### config.mk
export PLATFORM = asap7
export DESIGN_NAME = block_quantizer_flat
export DESIGN_NICKNAME = d
export VERILOG_FILES = /design/src/rtl/block_quantizer_if.sv /design/src/rtl/block_quantizer.sv /design/src/flat_wrapper.sv
export SDC_FILE = /design/constraint.sdc
export NUM_CORES = 1
export LEC_CHECK = 0
export BUFFER_PORTS_ARGS = -buffer_cell BUFx2_ASAP7_75t_R
export CAP_MARGIN = 0
export CORE_AREA = 1.2 1.2 31.6 31.8
export CORNER = TC
export DETAILED_ROUTE_END_ITERATION = 8
export DIE_AREA = 0 0 32.8 33
export PLACE_DENSITY_LB_ADDON = 0.12
export SETUP_SLACK_MARGIN = 40.0
export SLEW_MARGIN = 20
export SYNTH_ARGS = -nofsm -noshare
export SYNTH_HDL_FRONTEND = slang
export SYNTH_SLANG_ARGS = --single-unit
### constraint.sdc
# times in ps, capacitances in fF
create_clock -name clk -period 1116 [get_ports clk]
set_input_delay 0 -clock clk [delete_from_list [all_inputs] [get_ports clk]]
set_output_delay 0 -clock clk [all_outputs]
set_load 5 [all_outputs]
### src/rtl/block_quantizer_if.sv
// Handshake bundle for block_quantizer: group capture in, quantized stream out.
// Ports: start/in_flat/out_ready (master->slave), busy/out_valid/out_data/out_shift/out_last (slave->master).
interface block_quantizer_if #(
  parameter int LENGTH = 16,
  parameter int IN_W   = 16,
  parameter int OUT_W  = 8
);
  localparam int SW = $clog2(IN_W + 1);

  logic                     start;
  logic [LENGTH*IN_W-1:0]   in_flat;
  logic                     busy;
  logic                     out_valid;
  logic                     out_ready;
  logic [OUT_W-1:0]         out_data;
  logic [SW-1:0]            out_shift;
  logic                     out_last;

  modport master (
    output start, in_flat, out_ready,
    input  busy, out_valid, out_data, out_shift, out_last
  );

  modport slave (
    input  start, in_flat, out_ready,
    output busy, out_valid, out_data, out_shift, out_last
  );
endinterface

### src/rtl/block_quantizer.sv
// Block floating-point quantizer: snapshot a group, find max |x|, shared shift, stream saturated values.
// Ports: clk, rst (sync, active-high), bus (block_quantizer_if.slave). Option: QUANT_ROUND_EN = round half up.
module block_quantizer #(
  parameter int LENGTH = 16,
  parameter int IN_W   = 16,
  parameter int OUT_W  = 8
) (
  input  logic               clk,
  input  logic               rst,
  block_quantizer_if.slave   bus
);
  localparam int SW    = $clog2(IN_W + 1);
  localparam int IW    = (LENGTH > 1) ? $clog2(LENGTH) : 1;
  localparam int QW    = IN_W + 1;
  localparam int QMAXI = 2 ** (OUT_W - 1) - 1;
  localparam logic signed [QW-1:0] QMAX = QW'(QMAXI);
  localparam logic signed [QW-1:0] QMIN = -QMAX;
  localparam logic [IW-1:0] LAST = IW'(LENGTH - 1);

  typedef enum logic [1:0] {IDLE, SCAN, CALC, EMIT} state_t;

  state_t                  state;
  logic signed [IN_W-1:0]  xr [LENGTH];
  logic [IW-1:0]           idx;
  logic [IW-1:0]           nidx;
  logic [IN_W-1:0]         maxabs;
  logic [IN_W-1:0]         absx;
  logic [SW-1:0]           blen;
  logic [SW-1:0]           shift_c;
  logic [SW-1:0]           sh_sel;
  logic signed [IN_W-1:0]  x_sel;
  logic signed [QW-1:0]    xe;
  logic signed [QW-1:0]    ys;
  logic [OUT_W-1:0]        q;
`ifdef QUANT_ROUND_EN
  logic signed [QW-1:0]    rnd;
`endif

  logic                    busy_r;
  logic                    valid_r;
  logic                    last_r;
  logic [OUT_W-1:0]        data_r;
  logic [SW-1:0]           shift_r;

  assign bus.busy      = busy_r;
  assign bus.out_valid = valid_r;
  assign bus.out_last  = last_r;
  assign bus.out_data  = data_r;
  assign bus.out_shift = shift_r;

  // Unsigned magnitude; -2^(IN_W-1) maps to 2^(IN_W-1) without overflow.
  assign absx = xr[idx][IN_W-1] ? (~xr[idx] + IN_W'(1)) : xr[idx];

  always_comb begin
    blen = '0;
    for (int i = 0; i < IN_W; i++) begin
      if (maxabs[i]) blen = SW'(i + 1);
    end
  end

  assign shift_c = (blen > SW'(OUT_W - 1)) ? blen - SW'(OUT_W - 1) : '0;
  assign nidx    = (idx == LAST) ? '0 : idx + IW'(1);

  // One quantizer: CALC preloads element 0 with the fresh shift,
  // EMIT preloads the next element with the latched shift.
  assign x_sel  = (state == CALC) ? xr[0] : xr[nidx];
  assign sh_sel = (state == CALC) ? shift_c : shift_r;

  always_comb begin
    xe = {x_sel[IN_W-1], x_sel};
`ifdef QUANT_ROUND_EN
    rnd = (sh_sel == '0) ? '0 : (QW'(1) <<< (sh_sel - SW'(1)));
    xe  = xe + rnd;
`endif
    ys = xe >>> sh_sel;
    if (ys > QMAX)      q = QMAX[OUT_W-1:0];
    else if (ys < QMIN) q = QMIN[OUT_W-1:0];
    else                q = ys[OUT_W-1:0];
  end

  always_ff @(posedge clk) begin
    if (rst) begin
      state   <= IDLE;
      idx     <= '0;
      maxabs  <= '0;
      busy_r  <= 1'b0;
      valid_r <= 1'b0;
      last_r  <= 1'b0;
      data_r  <= '0;
      shift_r <= '0;
      for (int i = 0; i < LENGTH; i++) xr[i] <= '0;
    end else begin
      unique case (state)
        IDLE: begin
          if (bus.start) begin
            for (int i = 0; i < LENGTH; i++)
              xr[i] <= bus.in_flat[i*IN_W +: IN_W];
            idx    <= '0;
            maxabs <= '0;
            busy_r <= 1'b1;
            state  <= SCAN;
          end
        end
        SCAN: begin
          if (absx > maxabs) maxabs <= absx;
          idx <= nidx;
          if (idx == LAST) state <= CALC;
        end
        CALC: begin
          shift_r <= shift_c;
          data_r  <= q;
          valid_r <= 1'b1;
          last_r  <= (LAST == '0);
          idx     <= '0;
          state   <= EMIT;
        end
        EMIT: begin
          if (bus.out_ready) begin
            if (last_r) begin
              valid_r <= 1'b0;
              last_r  <= 1'b0;
              busy_r  <= 1'b0;
              state   <= IDLE;
            end else begin
              idx    <= nidx;
              data_r <= q;
              last_r <= (nidx == LAST);
            end
          end
        end
        default: state <= IDLE;
      endcase
    end
  end
endmodule

### src/flat_wrapper.sv
// flat-port wrapper written by rule: the top's interface ports become plain ports
module block_quantizer_flat 
#(
  parameter int LENGTH = 16,
  parameter int IN_W   = 16,
  parameter int OUT_W  = 8
)
  (clk, rst, bus_start, bus_in_flat, bus_out_ready, bus_busy, bus_out_valid, bus_out_data, bus_out_shift, bus_out_last);
  block_quantizer_if #(.LENGTH(LENGTH), .IN_W(IN_W), .OUT_W(OUT_W)) bus_i ();
  input  logic clk;
  input  logic rst;
  input wire logic [$bits(bus_i.start)-1:0] bus_start;
  input wire logic [$bits(bus_i.in_flat)-1:0] bus_in_flat;
  input wire logic [$bits(bus_i.out_ready)-1:0] bus_out_ready;
  output wire logic [$bits(bus_i.busy)-1:0] bus_busy;
  output wire logic [$bits(bus_i.out_valid)-1:0] bus_out_valid;
  output wire logic [$bits(bus_i.out_data)-1:0] bus_out_data;
  output wire logic [$bits(bus_i.out_shift)-1:0] bus_out_shift;
  output wire logic [$bits(bus_i.out_last)-1:0] bus_out_last;
  assign bus_i.start = bus_start;
  assign bus_i.in_flat = bus_in_flat;
  assign bus_i.out_ready = bus_out_ready;
  assign bus_busy = bus_i.busy;
  assign bus_out_valid = bus_i.out_valid;
  assign bus_out_data = bus_i.out_data;
  assign bus_out_shift = bus_i.out_shift;
  assign bus_out_last = bus_i.out_last;
  block_quantizer #(.LENGTH(LENGTH), .IN_W(IN_W), .OUT_W(OUT_W)) u_core (.clk(clk), .rst(rst), .bus(bus_i));
endmodule
---- Word level (Yosys, flattened, before mapping) ----
Memory sizes are Yosys's and may differ from the RTL's. A register that Yosys moved wholly into a read port is not among the register bits.
Index checks and enable logic that the tools add are counted.
Widths: inputs -> output; s select.
storage, ports and cells
  register bits after elaboration ......... 38
  logic and storage cells ................. 126
  memory bits (writable) .................. 256
  memories ................................ 1
  input port bits ......................... 260
memory list
  name       words  bits a word  read ports  clocked after Yosys merged registers in  write ports  RTL line               text
  u_core.xr  16     16           3           1                                        16           block_quantizer.sv:23  logic signed [IN_W-1:0] xr [LENGTH];
operators by class
  magnitude comparators ................... 4
  reductions and logical operators ........ 11
  bitwise logic cells ..................... 17
  equality and inequality tests ........... 11
  $add $sub $neg .......................... 3
  shift-type cells ........................ 1
  multiplexer cells ....................... 70
operator list
  kind                   count
  $mux 16                20
  $mux 4                 14
  $mux 8                 4
  $pmux 16 s2            1
  $gt 17x8->1 const B    1
  $lt 17x8->1 const B    1
  $sshr 16x5->17         1
  $add 16x2->16 const B  1
  $gt 16x16->1           1
  $not 16->16            1
  $or 1x1->1             16
  $pmux 4 s4             1
  $pmux 8 s2             1
  $mux 5                 3
  $mux 1                 12
  $mux 2                 6
  $mux 3                 4
  $reduce_and 3->1       4
  $eq 4x4->1 const B     2
  $pmux 2 s4             1
  $reduce_and 4->1       2
  $ne 2x1->1 const B     3
  $ne 2x2->1 const B     3
  $pmux 1 s2             3
  other kinds (8)        11

---- Depth between registers and ports, before layout ----
Gate-level depths: netlist (run 1).
  word-level depth ........................ 26
  gate-level depth with buffers ........... 18
  gate-level depth less buffers ........... 13

---- Worst setup path before layout (run 1) ----
No wires, ideal clock.
  kind .................................... register -> register
  from .................................... register with a tool-made name
  to ...................................... register u_core.maxabs[3]
  path buffers ............................ 3
  setup time .............................. 21.0 ps
  path slack .............................. 517.6 ps
  arrival ................................. 577.4 ps
  cell stages (with the launch flop) ...... 16
  data required time ...................... 1,095.0 ps
  cells stage by stage .................... DFFHQNx1 -> BUFx3 -> BUFx3 -> OA211x2 -> OA33x2 -> AND2x2 -> OR4x1 -> OR4x2 -> NAND3x1 -> AOI211x1 -> OA211x2 -> OA31x2 -> OA31x2 -> BUFx6f -> OR4x1 -> OAI21x1
RTL lines
  what                  RTL line                text
  end signal, assigned  block_quantizer.sv:105  if (absx > maxabs) maxabs <= absx;
  end, declared         block_quantizer.sv:26   logic [IN_W-1:0] maxabs;

==> run metrics, run 1 <==
CP required 1202 ps; Multi-input gate area 159 µm²; warnings from Yosys 1; deepest clock path buffer count 3; Final Hold Slack -22.8 ps; commonest non-fill, non-tap cell in the layout BUFx2; Net Count, Synth 2470; R2R depth 14; Core ar. 918 µm²; FF+latch count, synth 298; Die X 32.8 µm; H-tree levels 1; Final Hold Vio Count 67; die area 1080 µm²; Top Ports 276; # DRC 0; postcts setup bufs 0; initial core utilization 0.299; Yosys cell types 48; most frequent cells in the layout BUFx2, INVx1, DFFHQNx1, NAND2x1, AO22x1; final WL 10.2 mm; largest net degree at the start of global routing 257; P&R area growth vs syn 40.2%; NumNets Final 3755; RSZ-0062 raised after global routing no; fmax 1.11 GHz; synthesized area per cell 0.124 µm²; Total Power 0.905 mW; Max Cap Viol 0; skew final 10.1 ps; Tot GR Track Use 0.101; violations in the final reports hold timing; via/cell ratio 7.32; status finished, violations left; Max Transition Viols Final 0; Die H 33 µm; Final min period 905 ps; critical-path maximum fanout 82; FF-to-FF setup slack 211 ps; asr flop ratio synth 0; IO Port Bufs 275; Tcrit/Tclk final 0.811; Setup CP Type reg2reg; wl on M2 4.20 mm; worst rel slew slack 0.137; CTS Sinks 298; worst-skew pair later-pin latency 95 ps; CTS Buf Count 20; vias in the first global route 22200; Post-CTS Resized 0; DR iter-0 viols 718; antenna viol nets, final 0; CP Capture Type register; global-route wire length before repair 13.5 mm; Worst Min Path Start bus_in_flat[106]; M3 WL 4.96 mm; Sequential Area 87.0 µm²; Combinational Power Share 0.303; Setup-failing EPs final 0; RePlAce Congestion 0.599; CP Launch Type register; Hold-fix buffers, CTS 528; fillers 4521; Mapped Area 275 µm²; Endpoint, Worst Hold u_core.xr[6][10]; Main synth FF type DFFHQNx1; Cells after Synth 2210; Seq/Total Area, Yosys 0.317; Sw Share 0.293; Hold Path Class in2reg; Net Switching 0.265 mW; CP Data Arrival Time 991 ps; via count 27700; Pre-Repair DR Iteration Count 4; hold depth 5; Wirelength per Cell 2.70 µm; clock share of power 0.301; CTS tree built; # diodes 0; DPL Wire Length 6.68 mm; share of cells above drive strength 1 0.564; Site Rows 112; CTS root buffer BUFx8; Clock Pin Slew Worst Setup and Hold Paths 21 ps; VDD IR max 1140 µV; Internal 0.640 mW; worst slew pin tran 276 ps; Lkg Pwr 358 nW; GRT overflow 0; PwrDens 2350 nW/µm²; Setup TNS Final 0 ps; reg2reg end u_core.maxabs[10]; M4 WL 827 µm; share of power burned in registers 0.397
[synth_stat cells, drive strengths merged (22+ instances only)]
master,number,share of area
XNOR2,23,0.013
AND3,49,0.016
AO221,27,0.014
AO21,63,0.020
OR3,104,0.033
INV,306,0.049
OA21,52,0.019
NAND2,260,0.083
AND2,65,0.021
OAI21,24,0.010
NOR2,36,0.012
BUF,192,0.055
DFFHQN,298,0.32
OA211,251,0.11
OA31,22,0.018
AO22,256,0.12
OA33,22,0.012
[layer usage]
metal | track usage | part of all wire
M2 | 0.248 | 0.41
M3 | 0.202 | 0.48
M4 | 0.0254 | 0.081
M5 | 0.0154 | 0.023
M6 | 0 | 0.00039
M7 | 0 | 0
[state kept, by name, summed over array words and instances (netlist names), named ones only]
| register | flops |
|---|---|
| u_core.idx | 4 |
| u_core.bus.out_shift | 5 |
| u_core.bus.out_valid | 1 |
| u_core.bus.out_data | 8 |
| u_core.maxabs | 16 |
| u_core.xr | 256 |
| u_core.bus.busy | 1 |
| u_core.bus.out_last | 1 |
| u_core.state | 2 |
[how the worst max path moves through the flow]
stage	from	endpoint	slack, ps	cells past startpoint
6_report	register	u_core.maxabs[10]	211	14
2_1_floorplan	register	u_core.maxabs[3]	518	15
5_1_grt	register	u_core.maxabs[10]	213	14
3_3_place_gp	register	u_core.maxabs[10]	308	13
4_1_cts	register	u_core.maxabs[10]	301	13
3_5_place_dp	register	u_core.maxabs[10]	298	13
[worst max-delay path, stage by stage (launching register included)]
cell and delay [ps]:
DFFHQNx3 130, BUFx10 74, BUFx24 49, OA211x2 65, OA33x2 45, AND2x2 56, OA211x2 68, AOI211x1 26
AO21x1 29, OA211x2 33, AND4x1 34, OA31x2 28, OA31x2 55, NOR2x2 53, AO21x2 45
[per-stage QoR]
stage	util	hold slack [ps]	setup WS, ps	instances	instance area, µm²
6_report	0.419	-22.8	211	3789	385
5_1_grt	0.419	-25.2	213	3789	385
4_1_cts	0.368	-75.9	301	3154	337
3_5_place_dp	0.316	23.8	298	2591	290
3_3_place_gp	0.316	23.6	308	2590	290
2_1_floorplan	-	7.09	518	2210	275
[layout make-up]
type,count,share of cell area
multi-input cells,1414,0.413
repair buffers,1455,0.281
flip-flops and latches,298,0.226
inverters,306,0.0349
well taps,281,0.0213
clock buffers,30,0.0198
clock inverters,5,0.00326
[kinds of logic (layout without fill, tap and decap cells)]
family,Yosys count,in the layout,synth area share
DFF,298,298,0.317
buffers and inverters,498,1796,0.104
adders and majority gates,2,2,0.000956
xor gates and xnor gates,25,25,0.0146
AOI/OAI and AO/OA,792,792,0.366
and+or+nand+nor,595,595,0.197
[power groups by stage]
| stage | sequential (mW) | clock [mW] | combinational (mW) |
|---|---|---|---|
| CTS | 0.360 | 0.275 | 0.233 |
| detailed placement | 0.370 | 0 | 0.201 |
| floorplan | 0.362 | 0 | 0.170 |
| global route | 0.360 | 0.284 | 0.286 |
| finish | 0.359 | 0.272 | 0.274 |
| global placement | 0.370 | 0 | 0.200 |
(Power assumes the default switching activity.)
==> inputs of run 2 (changes only) <==
--- a/config.mk
+++ b/config.mk
@@ -5,6 +5,7 @@
 export SDC_FILE = /design/constraint.sdc
 export NUM_CORES = 1
 export LEC_CHECK = 0
+export ABC_AREA = 1
 export BUFFER_PORTS_ARGS = -buffer_cell BUFx2_ASAP7_75t_R
 export CAP_MARGIN = 0
 export CORE_AREA = 1.2 1.2 31.6 31.8
==> constraint.sdc (replaced) <==
# times in ps, capacitances in fF
create_clock -name clk -period 890 [get_ports clk]
set_input_delay 0 -clock clk [delete_from_list [all_inputs] [get_ports clk]]
set_output_delay 0 -clock clk [all_outputs]
set_load 5 [all_outputs]
==> run 2 against run 1 <==
  * The flow still finishes with violations (hold timing)
  * Critical path depth rose by 11
  * Largest power group is now combinational cells
  * Register-to-register slack got worse by 61 ps
  * Worst hold slack gained 0.34 ps
  * Clock skew decreased by 0.22 ps
  * Utilization increased by 0.42 points
==> run metrics, run 2 <==
Final min period 739 ps (-165 ps); antenna viol nets, final 0 (unchanged); Tcrit/Tclk final 0.831 (+0.0200); finished layout cell area 389 µm² (+1.0%); via count 27200 (-1.8%); Die X 32.8 µm (unchanged); clock share of power 0.242 (-0.059); largest net degree at the start of global routing 152 (-41%); RePlAce Congestion 0.586 (-2.0%); CP Capture Type register; CP Data Arrival Time 825 ps (-166 ps); FF-to-FF setup slack 151 ps (-61 ps); vias in the first global route 22500 (+1.3%); CP Launch Type register; global-route wire length before repair 13.8 mm (+2.2%); GRT overflow 0 (unchanged); R2R depth 25 (+11); worst rel slew slack 0.0466 (-0.0908); DPL Wire Length 6.95 mm (+4.0%); # diodes 0 (unchanged); deepest clock path buffer count 3 (unchanged); Final Hold Vio Count 52 (-22%); Setup-failing EPs final 0 (unchanged); Combinational Power Share 0.424 (+0.121); H-tree levels 1 (unchanged); skew final 9.90 ps (-0.221 ps); Worst Min Path Start bus_in_flat[129]; Setup CP Type reg2reg; Seq/Total Area, Yosys 0.316 (about the same); Yosys cell types 46 (-4.2%); post-synth top area share 0.316 (about the same); share of cells above drive strength 1 0.493 (-0.0716); VDD IR max 1640 µV (+44%); Pre-Repair DR Iteration Count 4 (unchanged); Tot GR Track Use 0.105 (+0.00328); Top Ports 276 (unchanged); Max Transition Viols Final 0 (unchanged); final WL 10.4 mm (+2.1%); RSZ-0062 raised after global routing no; Sw Share 0.354 (+0.0612); CTS tree built; Die H 33 µm (unchanged); DR iter-0 viols 458 (-36%); Setup TNS Final 0 ps (unchanged); status finished, violations left; initial core utilization 0.299 (about the same); hold depth 5 (unchanged); via/cell ratio 7.01 (-4.2%); Main synth FF type DFFHQNx1; largest area contributor in the netlist DFFHQNx1; Post-DP Area 292 µm² (+0.63%); commonest non-fill, non-tap cell in the layout BUFx2; NumNets Final 3848 (+2.5%); reg2reg end u_core.maxabs[15]; CTS Sinks 298 (unchanged); P&R area growth vs syn 41.6%; post-synthesis adder-cell area fraction 0.000478 (-0.000478); Mapped Area 275 µm² (about the same); CTS Buf Count 20 (unchanged); Cells after Synth 2223 (+0.59%); Internal 0.928 mW (+45%); Hold Path Class in2reg; Net Switching 0.509 mW (+92%); max reg flops 256 (unchanged); critical-path maximum fanout 76 (-7.3%); CTS root buffer BUFx8; Synth top cells by count INVx1, AO22x1, DFFHQNx1; share of power burned in registers 0.334 (-0.063); Wirelength per Cell 2.69 µm (-0.37%); Lkg Pwr 350 nW (-2.3%); asr flop ratio synth 0 (unchanged); IO Port Bufs 275 (unchanged); Reg with most FFs u_core.xr; PwrDens 3700 nW/µm² (+57%); fmax 1.35 GHz (+22%); worst slew pin tran 305 ps (+29.0 ps); Endpoint, Worst Hold u_core.xr[8][1]; Clock Pin Slew Worst Setup and Hold Paths 17 ps (-5 ps); most common cell in the netlist INVx1; Core ar. 918 µm² (unchanged); synthesized area per cell 0.124 µm² (-0.57%); Net Count, Synth 2483 (+0.53%); Final Hold Slack -22.5 ps (+0.341 ps); Max Cap Viol 0 (unchanged); largest family of logic cells by synthesized area compound AO/OA/AOI/OAI gates; top area cells in the synthesized netlist DFFHQNx1, AO22x1, AO21x1; CP required 976 ps (-226 ps); most frequent cells in the layout BUFx2, INVx1, AO22x1, DFFHQNx1, AO21x1; # DRC 0 (unchanged); Site Rows 112 (unchanged); warnings from Yosys 1 (unchanged); post-synthesis xor/xnor area fraction 0.00759 (-0.00701); FF+latch count, synth 298 (unchanged); violations in the final reports hold timing; worst-skew pair later-pin latency 95 ps (about the same); die area 1080 µm² (unchanged); post-synthesis compound-gate area fraction 0.411 (+0.0442); simple-gate area share of the yosys netlist 0.150 (-0.0473); Post-CTS Resized 0 (unchanged)
==> run 2: cell types whose count changed after synthesis, sizes merged, moves of 26 or more <==
cell,delta
NOR2,+94
NAND2,-130
AO22,+48
OR3,-93
AO21,+204
OA21,+33
OAI21,+89
BUF,-26
AOI21,+103
INV,+54
OA211,-238
==> run 2: cell families (layout without fill, tap and decap cells) <==
logic type | after synthesis | count (layout)
xor+xnor | 13 | 13
flops | 298 | 298
simple gates | 404 | 404
buf+inv | 526 | 1905
fa+ha+maj | 1 | 1
compound gates | 981 | 981
==> run 2: power groups by stage <==
stage	combinational, mW	clock [mW]	sequential [mW]
after floorplan	0.443	0	0.485
after global placement	0.505	0	0.493
after detailed placement	0.507	0	0.493
after CTS	0.552	0.352	0.481
after global routing	0.636	0.362	0.482
final	0.609	0.348	0.480
==> run 2: area by class of cell <==
type | instances | area [µm²]
fill | 4457 | 529
multi-input combinational | 1399 | 156
timing repair buffer | 1509 | 113
sequential | 298 | 87.0
inverter | 360 | 16.3
clock buffer | 36 | 8.46
tap | 281 | 8.19
==> run 2: metal layers <==
layer  GRT usage  wire (µm)
M2         0.243       4090
M3         0.223       5320
M4        0.0200        726
M5        0.0179        307
M6             0          0
M7             0          3
==> run 2: critical path: stages, from the launching register on <==
cell,delay [ps]
DFFHQNx3,87
BUFx10,39
BUFx24,43
AND2x4,44
INVx1,11
AOI21x1,12
AOI21x1,18
NAND2x1,13
NAND2x1,28
NOR2x2,24
NAND3x2,22
NOR3x2,22
NAND3x2,22
NOR3x2,24
AOI21x1,28
NOR2x2,23
OAI21x1,24
INVx2,10
OAI21x1,21
NOR2x2,21
NAND3x1,17
NAND2x1,12
AOI21x1,15
BUFx3,47
AND2x2,36
NOR2x2,11
==> run 2: worst max-delay path by stage <==
stage | from | to | slack, ps | cells past startpoint
global route | register | u_core.maxabs[15] | 128 | 25
CTS | register | u_core.maxabs[15] | 179 | 22
detailed placement | register | u_core.maxabs[15] | 179 | 21
global placement | register | u_core.maxabs[15] | 178 | 22
floorplan | register | u_core.maxabs[0] | 332 | 25
finish | register | u_core.maxabs[15] | 151 | 25
==> run 2: through the flow <==
| step | setup slack [ps] | power [mW] | util | hold WS (ps) | instances |
|---|---|---|---|---|---|
| after global placement | 178 | 0.998 | 0.318 | 23.6 | 2654 |
| after global routing | 128 | 1.48 | 0.424 | -25.8 | 3883 |
| after floorplan | 332 | 0.928 | - | 7.09 | 2223 |
| after detailed placement | 179 | 0.999 | 0.318 | 23.8 | 2654 |
| after CTS | 179 | 1.38 | 0.370 | -76.5 | 3230 |
| final | 151 | 1.44 | 0.424 | -22.5 | 3883 |
==> run 2: what timing repair did <==
| action | CTS | global route |
|---|---|---|
| hold buffers | 540 | 649 |
| endpoints found under the hold margin | 271 | 271 |
| setup buffers | 0 | 0 |
